[src/rtl/ram_arbiter_pkg.sv]
// Shared RAM types and arbiter state encoding.
// Word/byte geometry helpers for the single-port RAM.
package ram_arbiter_pkg;

  localparam int RAM_AW     = 12;
  localparam int WORD_W     = 32;
  localparam int WORD_BYTES = WORD_W / 8;
  localparam int OFF_W      = $clog2(WORD_BYTES);

  typedef logic [RAM_AW-1:0] RamAddress;
  typedef logic [WORD_W-1:0] Word;

  typedef enum logic {
    DATA_PRI  = 1'b0,
    INSTR_PRI = 1'b1
  } arb_state_e;

  function automatic logic is_aligned(RamAddress a);
    return a[OFF_W-1:0] == '0;
  endfunction

  function automatic logic [RAM_AW-OFF_W-1:0] word_addr(RamAddress a);
    return a[RAM_AW-1:OFF_W];
  endfunction

endpackage

[src/rtl/ram_arbiter.sv]
// Two-port (data/fetch) arbiter in front of one single-port RAM.
// Data has priority; fetch is forced through after STARVE_LIMIT denials.
module ram_arbiter
  import ram_arbiter_pkg::*;
#(
  parameter int STARVE_LIMIT = 3
) (
  input  logic      clk,
  input  logic      rst_n,
  input  logic      d_req,
  input  logic      d_we,
  input  RamAddress d_addr,
  input  Word       d_wdata,
  output logic      d_gnt,
  output logic      d_rvalid,
  output Word       d_rdata,
  output logic      d_err,
  input  logic      i_req,
  input  RamAddress i_addr,
  output logic      i_gnt,
  output logic      i_rvalid,
  output Word       i_rdata,
  output logic      ram_we,
  output RamAddress ram_addr,
  output Word       ram_wdata,
  input  Word       ram_rdata
);

  localparam int CW = $clog2(STARVE_LIMIT + 1);
  localparam logic [CW-1:0] LIM = CW'(STARVE_LIMIT);

  arb_state_e    r_state;
  logic [CW-1:0] r_cnt;
  logic [CW-1:0] w_cnt_nxt;
  logic          w_i_win;
  logic          w_d_win;
  logic          w_d_mis;
  logic          r_d_rvalid;
  Word           r_d_rdata;
  logic          r_d_err;
  logic          r_i_rvalid;
  Word           r_i_rdata;

  assign w_d_mis = !is_aligned(d_addr);
  assign w_i_win = i_req && (!d_req || r_state == INSTR_PRI);
  assign w_d_win = d_req && !w_i_win;

  assign d_gnt = rst_n && w_d_win;
  assign i_gnt = rst_n && w_i_win;

  assign ram_we    = d_gnt && d_we && !w_d_mis;
  assign ram_wdata = d_wdata;
  assign ram_addr  = d_gnt ? d_addr :
                     i_gnt ? i_addr : '0;

  assign d_rvalid = r_d_rvalid;
  assign d_rdata  = r_d_rdata;
  assign d_err    = (d_gnt && d_we && w_d_mis) || r_d_err;
  assign i_rvalid = r_i_rvalid;
  assign i_rdata  = r_i_rdata;

  // Starvation count of consecutive denied fetch cycles (saturating)
  always_comb begin
    w_cnt_nxt = '0;
    if (i_req && !i_gnt)
      w_cnt_nxt = (r_cnt == LIM) ? LIM : r_cnt + 1'b1;
  end

  // Priority FSM and starvation counter
  always_ff @(posedge clk or negedge rst_n) begin
    if (!rst_n) begin
      r_state <= DATA_PRI;
      r_cnt   <= '0;
    end else begin
      r_cnt <= w_cnt_nxt;
      unique case (r_state)
        DATA_PRI:
          if (w_cnt_nxt == LIM) r_state <= INSTR_PRI;
        INSTR_PRI:
          if (i_gnt || !i_req) r_state <= DATA_PRI;
        default: r_state <= DATA_PRI;
      endcase
    end
  end

  // Data read return: capture RAM word (or 0 if misaligned) for one cycle
  always_ff @(posedge clk or negedge rst_n) begin
    if (!rst_n) begin
      r_d_rvalid <= 1'b0;
      r_d_rdata  <= '0;
      r_d_err    <= 1'b0;
    end else begin
      r_d_rvalid <= d_gnt && !d_we;
      r_d_err    <= d_gnt && !d_we && w_d_mis;
      if (d_gnt && !d_we)
        r_d_rdata <= w_d_mis ? '0 : ram_rdata;
    end
  end

  // Fetch return: capture RAM word for one cycle
  always_ff @(posedge clk or negedge rst_n) begin
    if (!rst_n) begin
      r_i_rvalid <= 1'b0;
      r_i_rdata  <= '0;
    end else begin
      r_i_rvalid <= i_gnt;
      if (i_gnt)
        r_i_rdata <= ram_rdata;
    end
  end

endmodule

[config.mk]
export PLATFORM = ihp-sg13g2
export DESIGN_NAME = ram_arbiter
export DESIGN_NICKNAME = d
export VERILOG_FILES = /design/src/rtl/ram_arbiter_pkg.sv /design/src/rtl/ram_arbiter.sv
export SDC_FILE = /design/constraint.sdc
export NUM_CORES = 1
export LEC_CHECK = 0
export BUFFER_PORTS_ARGS = -buffer_cell sg13g2_buf_2
export CORE_MARGIN = 35
export CORE_UTILIZATION = 40
export DETAILED_ROUTE_END_ITERATION = 10
export PLACE_DENSITY = 0.81
export SYNTH_ARGS = -nofsm -noshare
export SYNTH_HDL_FRONTEND = slang
export SYNTH_SLANG_ARGS = --single-unit
[constraint.sdc]
create_clock -name clk -period 2.3 [get_ports clk]
set_input_delay 0.115 -clock clk [delete_from_list [all_inputs] [get_ports clk]]
set_output_delay 0.115 -clock clk [all_outputs]
set_load 0.01 [all_outputs]
[ihp-sg13g2_excerpts/config.mk]
# Excerpt of ihp-sg13g2/config.mk
# The design's config.mk overrides what is set with ?=.
export DONT_USE_CELLS += \
sg13g2_lgcp_1 \
sg13g2_sighold \
sg13g2_slgcp_1 \
sg13g2_dfrbp_2
export MIN_ROUTING_LAYER    ?= Metal2
export MAX_ROUTING_LAYER    ?= Metal5
[ihp-sg13g2_excerpts/tech.lef]
# Excerpt of ihp-sg13g2/lef/sg13g2_tech.lef
LAYER Metal2
  TYPE ROUTING ;
  DIRECTION VERTICAL ;
  PITCH 0.48 ;
  WIDTH 0.20 ;
END Metal2
LAYER Metal3
  TYPE ROUTING ;
  DIRECTION HORIZONTAL ;
  PITCH 0.42 ;
  WIDTH 0.20 ;
END Metal3
LAYER Metal4
  TYPE ROUTING ;
  DIRECTION VERTICAL ;
  PITCH 0.48 ;
  WIDTH 0.20 ;
END Metal4
LAYER Metal5
  TYPE ROUTING ;
  DIRECTION HORIZONTAL ;
  PITCH 0.42 ;
  WIDTH 0.20 ;
END Metal5
# Excerpt of ihp-sg13g2/lef/sg13g2_stdcell.lef
SITE CoreSite
  CLASS CORE ;
  SIZE 0.48 BY 3.78 ;
END CoreSite
[ihp-sg13g2_excerpts/setRC.tcl]
# Excerpt of ihp-sg13g2/setRC.tcl
# Resistance in kohm and capacitance in pF, per um of wire. Final timing uses extracted values instead.
set_layer_rc -layer Metal2 -resistance 2.53519E-03 -capacitance 1.69121E-04
set_layer_rc -layer Metal3 -resistance 1.54329E-03 -capacitance 1.82832E-04
set_layer_rc -layer Metal4 -resistance 6.31424E-04 -capacitance 1.66454E-04
set_layer_rc -layer Metal5 -resistance 6.84051E-04 -capacitance 8.57431E-05
set_wire_rc -signal -resistance 2.07259E-03 -capacitance 1.73072E-04
set_wire_rc -clock -resistance 2.48603E-03 -capacitance 1.44812E-04
[ihp-sg13g2_excerpts/cells.lib]
/* Excerpt of the cell library that the flow read, with its values unchanged. Cells: for some kinds
   of gate, the type with the most total area after synthesis. Some cells of the worst setup path
   after layout are included. Delay tables are given for some arcs of that path, cut to the rows and
   columns near its slews and loads. Everything else is left out. */
/* ihp-sg13g2/lib/sg13g2_stdcell_typ_1p20V_25C.lib */
library (sg13g2_stdcell_typ_1p20V_25C) {
  delay_model : table_lookup;
  capacitive_load_unit (1,pf);
  leakage_power_unit : "1pW";
  time_unit : "1ns";
  voltage_unit : "1V";
  input_threshold_pct_fall : 50;
  input_threshold_pct_rise : 50;
  nom_temperature : 25;
  nom_voltage : 1.2;
  output_threshold_pct_fall : 50;
  output_threshold_pct_rise : 50;
  slew_lower_threshold_pct_fall : 20;
  slew_lower_threshold_pct_rise : 20;
  slew_upper_threshold_pct_fall : 80;
  slew_upper_threshold_pct_rise : 80;
  operating_conditions (sg13g2_stdcell_typ_1p20V_25C) {
    process : 1;
    temperature : 25;
    voltage : 1.2;
  }
  lu_table_template (TIMING_DELAY_7x7ds1) {
    variable_1 : input_net_transition;
    variable_2 : total_output_net_capacitance;
  }
  cell (sg13g2_and2_1) {
    area : 9.072;
    cell_leakage_power : 137.61;
    pin (X) {
      direction : "output";
      function : "(A*B)";
    }
    pin (A) {
      direction : "input";
      capacitance : 0.00254256;
    }
    pin (B) {
      direction : "input";
      capacitance : 0.00253612;
    }
  }
  cell (sg13g2_buf_1) {
    area : 7.2576;
    pin (X) {
      direction : "output";
      function : "A";
      timing () {
        related_pin : "A";
        timing_sense : positive_unate;
        timing_type : combinational;
        cell_fall (TIMING_DELAY_7x7ds1) {
          index_1 ("0.0186, 0.0966, 0.174, 0.3294");
          index_2 ("0.001, 0.0234, 0.039, 0.0648");
          values ( \
            "0.0526983, 0.107891, 0.142774, 0.200168", \
            "0.0854813, 0.142136, 0.177085, 0.234525", \
            "0.105421, 0.163464, 0.198522, 0.256115", \
            "0.132725, 0.194589, 0.229552, 0.287209" \
          );
        }
      }
    }
    pin (A) {
      direction : "input";
      capacitance : 0.00226339;
    }
  }
  cell (sg13g2_dfrbpq_1) {
    area : 48.9888;
    cell_leakage_power : 510.516;
    pin (Q) {
      direction : "output";
      function : "IQ";
    }
    pin (CLK) {
      direction : "input";
      capacitance : 0.00276968;
    }
    pin (D) {
      direction : "input";
      capacitance : 0.00141962;
    }
    pin (RESET_B) {
      direction : "input";
      capacitance : 0.00508666;
    }
    ff (IQ,IQN) {
      clear : "RESET_B'";
      clocked_on : "CLK";
      next_state : "D";
    }
  }
  cell (sg13g2_dlygate4sd3_1) {
    area : 16.3296;
    pin (X) {
      direction : "output";
      function : "A";
      timing () {
        related_pin : "A";
        timing_sense : positive_unate;
        timing_type : combinational;
        cell_rise (TIMING_DELAY_7x7ds1) {
          index_1 ("0.0186, 0.0966, 0.174");
          index_2 ("0.001, 0.0234");
          values ( \
            "0.345051, 0.422955", \
            "0.385669, 0.463611", \
            "0.415674, 0.493533" \
          );
        }
      }
    }
    pin (A) {
      direction : "input";
      capacitance : 0.00150175;
    }
  }
  cell (sg13g2_mux2_1) {
    area : 18.144;
    cell_leakage_power : 246.339;
    pin (X) {
      direction : "output";
      function : "(!S*A0)+(S*A1)";
    }
    pin (A0) {
      direction : "input";
      capacitance : 0.00278055;
    }
    pin (A1) {
      direction : "input";
      capacitance : 0.00288461;
    }
    pin (S) {
      direction : "input";
      capacitance : 0.00505031;
    }
  }
  cell (sg13g2_nand3_1) {
    area : 9.072;
    pin (Y) {
      direction : "output";
      function : "!(A*B*C)";
      timing () {
        related_pin : "A";
        timing_sense : negative_unate;
        timing_type : combinational;
        cell_fall (TIMING_DELAY_7x7ds1) {
          index_1 ("0.0186, 0.0966, 0.174");
          index_2 ("0.001, 0.0234, 0.039");
          values ( \
            "0.0439296, 0.180243, 0.273306", \
            "0.0694206, 0.217081, 0.310674", \
            "0.0856332, 0.252329, 0.347774" \
          );
        }
      }
    }
    pin (A) {
      direction : "input";
      capacitance : 0.00287977;
    }
    pin (B) {
      direction : "input";
      capacitance : 0.00300949;
    }
    pin (C) {
      direction : "input";
      capacitance : 0.00297917;
    }
  }
  cell (sg13g2_o21ai_1) {
    area : 9.072;
    pin (Y) {
      direction : "output";
      function : "!((A1+A2)*B1)";
      timing () {
        related_pin : "A2";
        timing_sense : negative_unate;
        timing_type : combinational;
        cell_rise (TIMING_DELAY_7x7ds1) {
          index_1 ("0.0186, 0.0966");
          index_2 ("0.001, 0.0234");
          values ( \
            "0.0584838, 0.216364", \
            "0.0878974, 0.251992" \
          );
        }
      }
    }
    pin (A1) {
      direction : "input";
      capacitance : 0.00337155;
    }
    pin (A2) {
      direction : "input";
      capacitance : 0.0033406;
    }
    pin (B1) {
      direction : "input";
      capacitance : 0.00320963;
    }
  }
}
## Yosys cells after proc, flatten, opt, wreduce, memory -nomap -nowiden

Cells that the tools add are included.

| operators by class | value |
|---|---|
| $lt $le $gt $ge | 0 |
| shift-type cells | 0 |
| divide/modulo/power cells | 0 |
| bitwise logic cells | 1 |
| add/sub/neg operators | 1 |
| reduce and logical (&&, ||, !) cells | 20 |
| $mul | 0 |
| mux-type cells | 8 |
| equal/unequal tests | 2 |

Operator list:

| operator | number |
|---|---|
| $mux 32 | 1 |
| $mux 12 | 2 |
| $logic_and 1x1->1 | 10 |
| $logic_not 1->1 | 6 |
| $eq 2x2->1 const B | 2 |
| $mux 2 | 2 |
| $logic_or 1x1->1 | 3 |
| $add 2x1->2 const B | 1 |
| $logic_not 2->1 | 1 |
| $mux 1 | 2 |
| $pmux 1 s2 | 1 |
| $not 1->1 | 1 |

| storage, ports and cells | value |
|---|---|
| bits in latches | 0 |
| word-level logic and storage cells | 39 |
| memory bits (read-only) | 0 |
| bits in writable memories | 0 |
| bits in registers | 70 |
| input bits | 93 |
| memories kept | 0 |
| output and inout bits | 114 |

## Logic depth before layout (Yosys ltp)

| depth | value |
|---|---|
| depth after elaboration | 10 |
| mapped depth | 6 |

## Worst setup path after synthesis

No wires, ideal clock.

| timing | value |
|---|---|
| path type | in2reg |
| start | in rst_n |
| end | reg r_d_rdata[10], in the netlist d_rdata[10] |
| library setup time | 0.122 ns |
| required time | 2.178 ns |
| path slack | 1.448 ns |
| buffers on the path | 3 |
| arrival | 0.730 ns |
| cell stages on the path | 6 |
| path through | and2_2 > buf_8 > and3_1 > buf_8 > buf_16 > mux2_1 |

| between the ends | value |
|---|---|
| cells in the longest elaborated chain, start to end | 2 |

RTL lines:

| element | RTL line | text |
|---|---|---|
| start, declared | ram_arbiter.sv:9 | `input logic rst_n,` |
| $logic_and 1x1->1 | ram_arbiter.sv:48 | `assign d_gnt = rst_n && w_d_win;` |
| $logic_and 1x1->1 | ram_arbiter.sv:95 | `if (d_gnt && !d_we)` |
| end signal, assigned | ram_arbiter.sv:96 | `r_d_rdata <= w_d_mis ? '0 : ram_rdata;` |
| end, declared | ram_arbiter.sv:39 | `Word r_d_rdata;` |

Every way passes these cells.
A chain may end at the register's enable or synchronous reset.

## Worst setup path in the final report

| timing | value |
|---|---|
| start | in rst_n |
| end | out ram_addr[1] |

| between the ends | value |
|---|---|
| cells in the longest elaborated chain, start to end | 3 |

RTL lines:

| element | RTL line | text |
|---|---|---|
| $logic_and 1x1->1 | ram_arbiter.sv:49 | `assign i_gnt = rst_n && w_i_win;` |
| $mux 12 | ram_arbiter.sv:54 | `i_gnt ? i_addr : '0;` |
| $mux 12 (*) | ram_arbiter.sv:53 | `assign ram_addr = d_gnt ? d_addr :` |
| end, declared | ram_arbiter.sv:24 | `output RamAddress ram_addr,` |

Mark *: on every way between the ends. The rest lies on a longest branch, timed or not.

## The excerpt's cells in the synthesized netlist

Instances and area:

| cell type | number | area (µm²) |
|---|---|---|
| dfrbpq_1 | 70 | 3429.2 |
| mux2_1 | 64 | 1161.2 |
| and2_1 | 33 | 299.4 |
| buf_1 | 37 | 268.5 |
| nand3_1 | 14 | 127.0 |
| o21ai_1 | 13 | 117.9 |
| types not in the excerpt (13) | 39 | 451.8 |
| all cells | 270 | 5855.1 |

## Worst setup path after layout, arc by arc

Loads are pin plus wire capacitance. Wire resistance can move a delay away from a plain table lookup.

| start of the path | value |
|---|---|
| path type | in2out |
| arrival at the input port | 0.1150 ns |

Arc by arc:

| cell type | pins | transitions | wire delay to the input (ns) | input transition (ns) | fanout | load (pF) | cell delay (ns) | output arrival (ns) |
|---|---|---|---|---|---|---|---|---|
| dlygate4sd3_1 | A to X | rise to rise | 0.0001 | 0.0002 | 1 | 0.0106 | 0.3688 | 0.4840 |
| buf_2 | A to X | rise to rise | 0.0002 | 0.0621 | 6 | 0.0294 | 0.1204 | 0.6046 |
| nand3_1 | A to Y | rise to fall | 0.0006 | 0.0698 | 5 | 0.0303 | 0.2452 | 0.8504 |
| buf_1 | A to X | fall to fall | 0.0002 | 0.2641 | 6 | 0.0253 | 0.1856 | 1.0362 |
| buf_1 | A to X | fall to fall | 0.0004 | 0.0872 | 5 | 0.0229 | 0.1366 | 1.1731 |
| buf_1 | A to X | fall to fall | 0.0002 | 0.0786 | 5 | 0.0208 | 0.1277 | 1.3010 |
| o21ai_1 | A2 to Y | fall to rise | 0.0001 | 0.0732 | 1 | 0.0049 | 0.1072 | 1.4084 |
| buf_2 | A to X | rise to rise | 0.0000 | 0.0893 | 1 | 0.0171 | 0.1148 | 1.5232 |

| end of the path | value |
|---|---|
| arrival | 1.5236 ns |
| required time | 2.1850 ns |
| path slack | 0.6614 ns |

==> metrics.log <==
[metrics] proportion of total power due to net switching: 18.7%
[metrics] Post-Syn Area: 0.00586 mm2
[metrics] routed length per placed instance: 36.2 um
[metrics] commonest register cell after synthesis: dfrbpq_1
[metrics] number of antenna cells inserted: 0
[metrics] cts-stage hold buffer count: 34
[metrics] vias in the first global route: 2755
[metrics] Peak supply drop: 5.67 mV
[metrics] cts bufs inserted: 17
[metrics] starting density of the core: 41.5%
[metrics] Switch Pwr: 0.000613 W
[metrics] post_cts resized: 0
[metrics] number of buffers between clock root and the deepest sink: 2
[metrics] signed area change from the synthesized netlist to the final layout: 34.1%
[metrics] part of the power in registers: 58.9%
[metrics] final global-route overflow total: 0
[metrics] max-fanout violation count: 1
[metrics] end-of-flow core utilization: 55.6%
[metrics] insertion delay to the later sink of the worst-skew pair: 0.33 ns
[metrics] number of rows created at floorplan: 31
[metrics] cell-internal power: 0.00267 W
[metrics] cell type with the highest occurrence count on the critical path: buf_1
[metrics] Critical Path Max Stage Delay: 0.37 ns
[metrics] count of cell instances traversed by the critical path: 8
[metrics] initial antenna violation count: 0
[metrics] pin count of the biggest net entering global routing: 17
[metrics] Critical Path Slowest Stage Cell: dlygate4sd3_1
[metrics] share of the clock period used by the worst path: 71.2%
[metrics] data required time at the worst endpoint: 2.18 ns
[metrics] arrival time of data at the critical path endpoint: 1.52 ns
[metrics] final setup skew: 0.00284 ns
[metrics] category of the worst setup path launch point: input port
[metrics] start-to-end type of the worst setup path: in2out
[metrics] routability congestion estimate from global placement: 0.606
[metrics] status: complete, but fails checks
[metrics] final count of negative-setup-slack endpoints: 0
[metrics] Synthesized Nets: 363
[metrics] routed via count: 2480
[metrics] unrepaired setup endpoints after global routing: false
[metrics] wire length of the first global-routing pass: 23.2 mm
[metrics] die area: 0.0365 mm2
[metrics] fin crit period: 1.64 ns
[metrics] count of boundary I/O pins: 207
[metrics] Crit Reg-Reg Startpoint: r_state
[metrics] count of H-tree levels built during CTS: 4
[metrics] Crit path buffers/inverters: 6
[metrics] tap cell instance count: 0
[metrics] synth unique cells: 19
[metrics] layout cell share with drive strength beyond 1: 35.3%
[metrics] CTS tree: done
[metrics] register-to-register path setup slack: 1.06 ns
[metrics] Hold Vio Cnt, Final: 0
[metrics] Synth warnings: 1
[metrics] post-synthesis area per instance: 21.7 um2
[metrics] Comb pwr share: 14.5%
[metrics] number of detailed-route iterations in the first pass: 4
[metrics] count of routing violations after the opening detailed-route iteration: 93
[metrics] Via density: 5.44
[metrics] quantity of I/O buffers inserted on ports: 142
[metrics] sequential element share of the synthesized area: 58.6%
[metrics] largest fanout on the critical path: 6
[metrics] clk sinks: 70
[metrics] FF-to-FF path depth: 5
[metrics] worst slew pin tran: 0.264 ns
[metrics] Slew HR: 89.5%
[metrics] number of nets with antenna violations after detailed routing: 0
[metrics] critical path endpoint category: primary output
[metrics] HPWL reported at the end of detailed placement: 13.4 mm
[metrics] floorplan die height: 191 um
[metrics] final-layout worst hold slack: 0.0655 ns
[metrics] Final #Nets: 541
[metrics] static leakage: 460 nW
[metrics] post-synthesis cell count: 270
[metrics] kind of cell adding the most delay to the critical path: buffers and inverters
[metrics] Clk pin slew, worst setup/hold paths: 0.03 ns
[metrics] number of synthesized register bits: 70
[metrics] Setup TNS: 0 ns
[metrics] root buffer selected by CTS: buf_4
[metrics] setup fix buffers added after clock tree synthesis: 0
[metrics] width of the die: 191 um
[metrics] failing checks: fanout limit
[metrics] highest clock rate: 0.610 GHz
[metrics] part of the total power dissipated in the clock network: 26.6%
[metrics] post-detailed-routing wire length: 16.5 mm
[metrics] worst hold path class: in2reg
[metrics] final number of max-transition violations: 0
[metrics] endpoint of the most critical setup path: ram_addr[1]
[metrics] Total Routing Usage GR: 5.99%
[metrics] Critical Path Start: rst_n
[metrics] number of remaining DRC errors: 0
[metrics] list of cells traversed by the critical path: dlygate4sd3_1, buf_2, nand3_1, buf_1, buf_1, buf_1, o21ai_1, buf_2
[metrics] power per cell area: 418 mW/mm2
[metrics] capture instance of the worst register-to-register path: i_rdata[15]
[metrics] Floorplan Core Area: 0.0141 mm2
[metrics] total of max-cap violations: 0
## how the worst min path moves through the flow
stage                 from            end  slack (ns)  cells past startpoint
2_1_floorplan        rst_n     d_rdata[0]        0.21                      0
3_3_place_gp   d_wdata[13]  ram_wdata[13]        0.23                      0
3_5_place_dp   d_wdata[13]  ram_wdata[13]        0.23                      0
4_1_cts          d_addr[0]        r_d_err        0.06                      3
5_1_grt          d_addr[0]        r_d_err        0.06                      3
6_report         d_addr[0]        r_d_err        0.07                      3
## power by group through the flow
| stage | clock (W) | sequential, W | combinational, W |
|---|---|---|---|
| 5_1_grt | 0.000941 | 0.00195 | 0.000521 |
| 4_1_cts | 0.000890 | 0.00193 | 0.000487 |
| 2_1_floorplan | 0 | 0.00197 | 0.000182 |
| 3_3_place_gp | 0 | 0.00194 | 0.000439 |
| 6_report | 0.000874 | 0.00193 | 0.000476 |
| 3_5_place_dp | 0 | 0.00195 | 0.000449 |
## cells by family (layout without fill, tap and decap cells)
| kind of cell | count (synthesis) | in the layout | share of synthesized area (%) |
|---|---|---|---|
| AOI/OAI and AO/OA | 13 | 13 | 2.01 |
| buffers and inverters | 63 | 249 | 10.3 |
| and+or+nand+nor | 60 | 60 | 9.33 |
| DFF | 70 | 70 | 58.6 |
| muxes | 64 | 64 | 19.8 |
## cell type report
class / count / area, um2
fill: 722 / 6270
inverter: 16 / 87.1
multi-input combinational: 137 / 1830
clock inverter: 10 / 54.4
sequential: 70 / 3430
clock buffer: 17 / 392
timing repair buffer: 206 / 2060
## registers in the layout (all words and copies together) (netlist names)
name,count
d_rdata,32
i_rdata,32
r_cnt,2
d_rvalid,1
i_rvalid,1
r_d_err,1
r_state,1
## cells in the mapped netlist (2+ instances only)
cell       n  area [um2]
inv_1     16        87.1
buf_16     3         136
buf_2      2        18.1
dfrbpq_1  70        3430
buf_1     37         269
mux2_1    64        1160
o21ai_1   13         118
nor2b_1    2        18.1
nor3_1     4        36.3
buf_8      2        47.2
buf_4      3        43.5
and2_1    33         299
nand3_1   14         127
nor2_1     2        14.5
## placed cells by master, fill, tap and decap left out, types with 2 or more instances in the layout
master	n
dfrbpq_1	70
dlygate4sd3_1	34
buf_8	16
nor3_1	4
buf_2	142
and2_1	33
o21ai_1	13
nand3_1	14
buf_1	30
mux2_1	64
nor2b_1	2
inv_1	26
nor2_1	2
## tightest hold or removal path, delay by kind of cell
family	cells	cell delay, ns
simple gates	2	0.15
buf+inv	1	0.07
## routing by layer
metal	global-route usage (%)	vias to the layer above	wire [um]
Metal2	12.6	1154	7530
Metal1	-	1288	-
Metal3	11.2	38	8760
Metal4	0.286	0	238
Metal5	0	-	0
## through the flow
step / cell area, um2 / std cells / total power, W / setup slack (ns)
after floorplan: 5860 / 270 / 0.00215 / 1.45
after global routing: 7850 / 456 / 0.00341 / 0.513
final: 7850 / 456 / 0.00328 / 0.661
after global placement: 6850 / 395 / 0.00238 / 1.07
after CTS: 7850 / 456 / 0.00331 / 0.654
after detailed placement: 6850 / 395 / 0.00240 / 1.01
No activity file was read; power rests on OpenSTA's default activity.
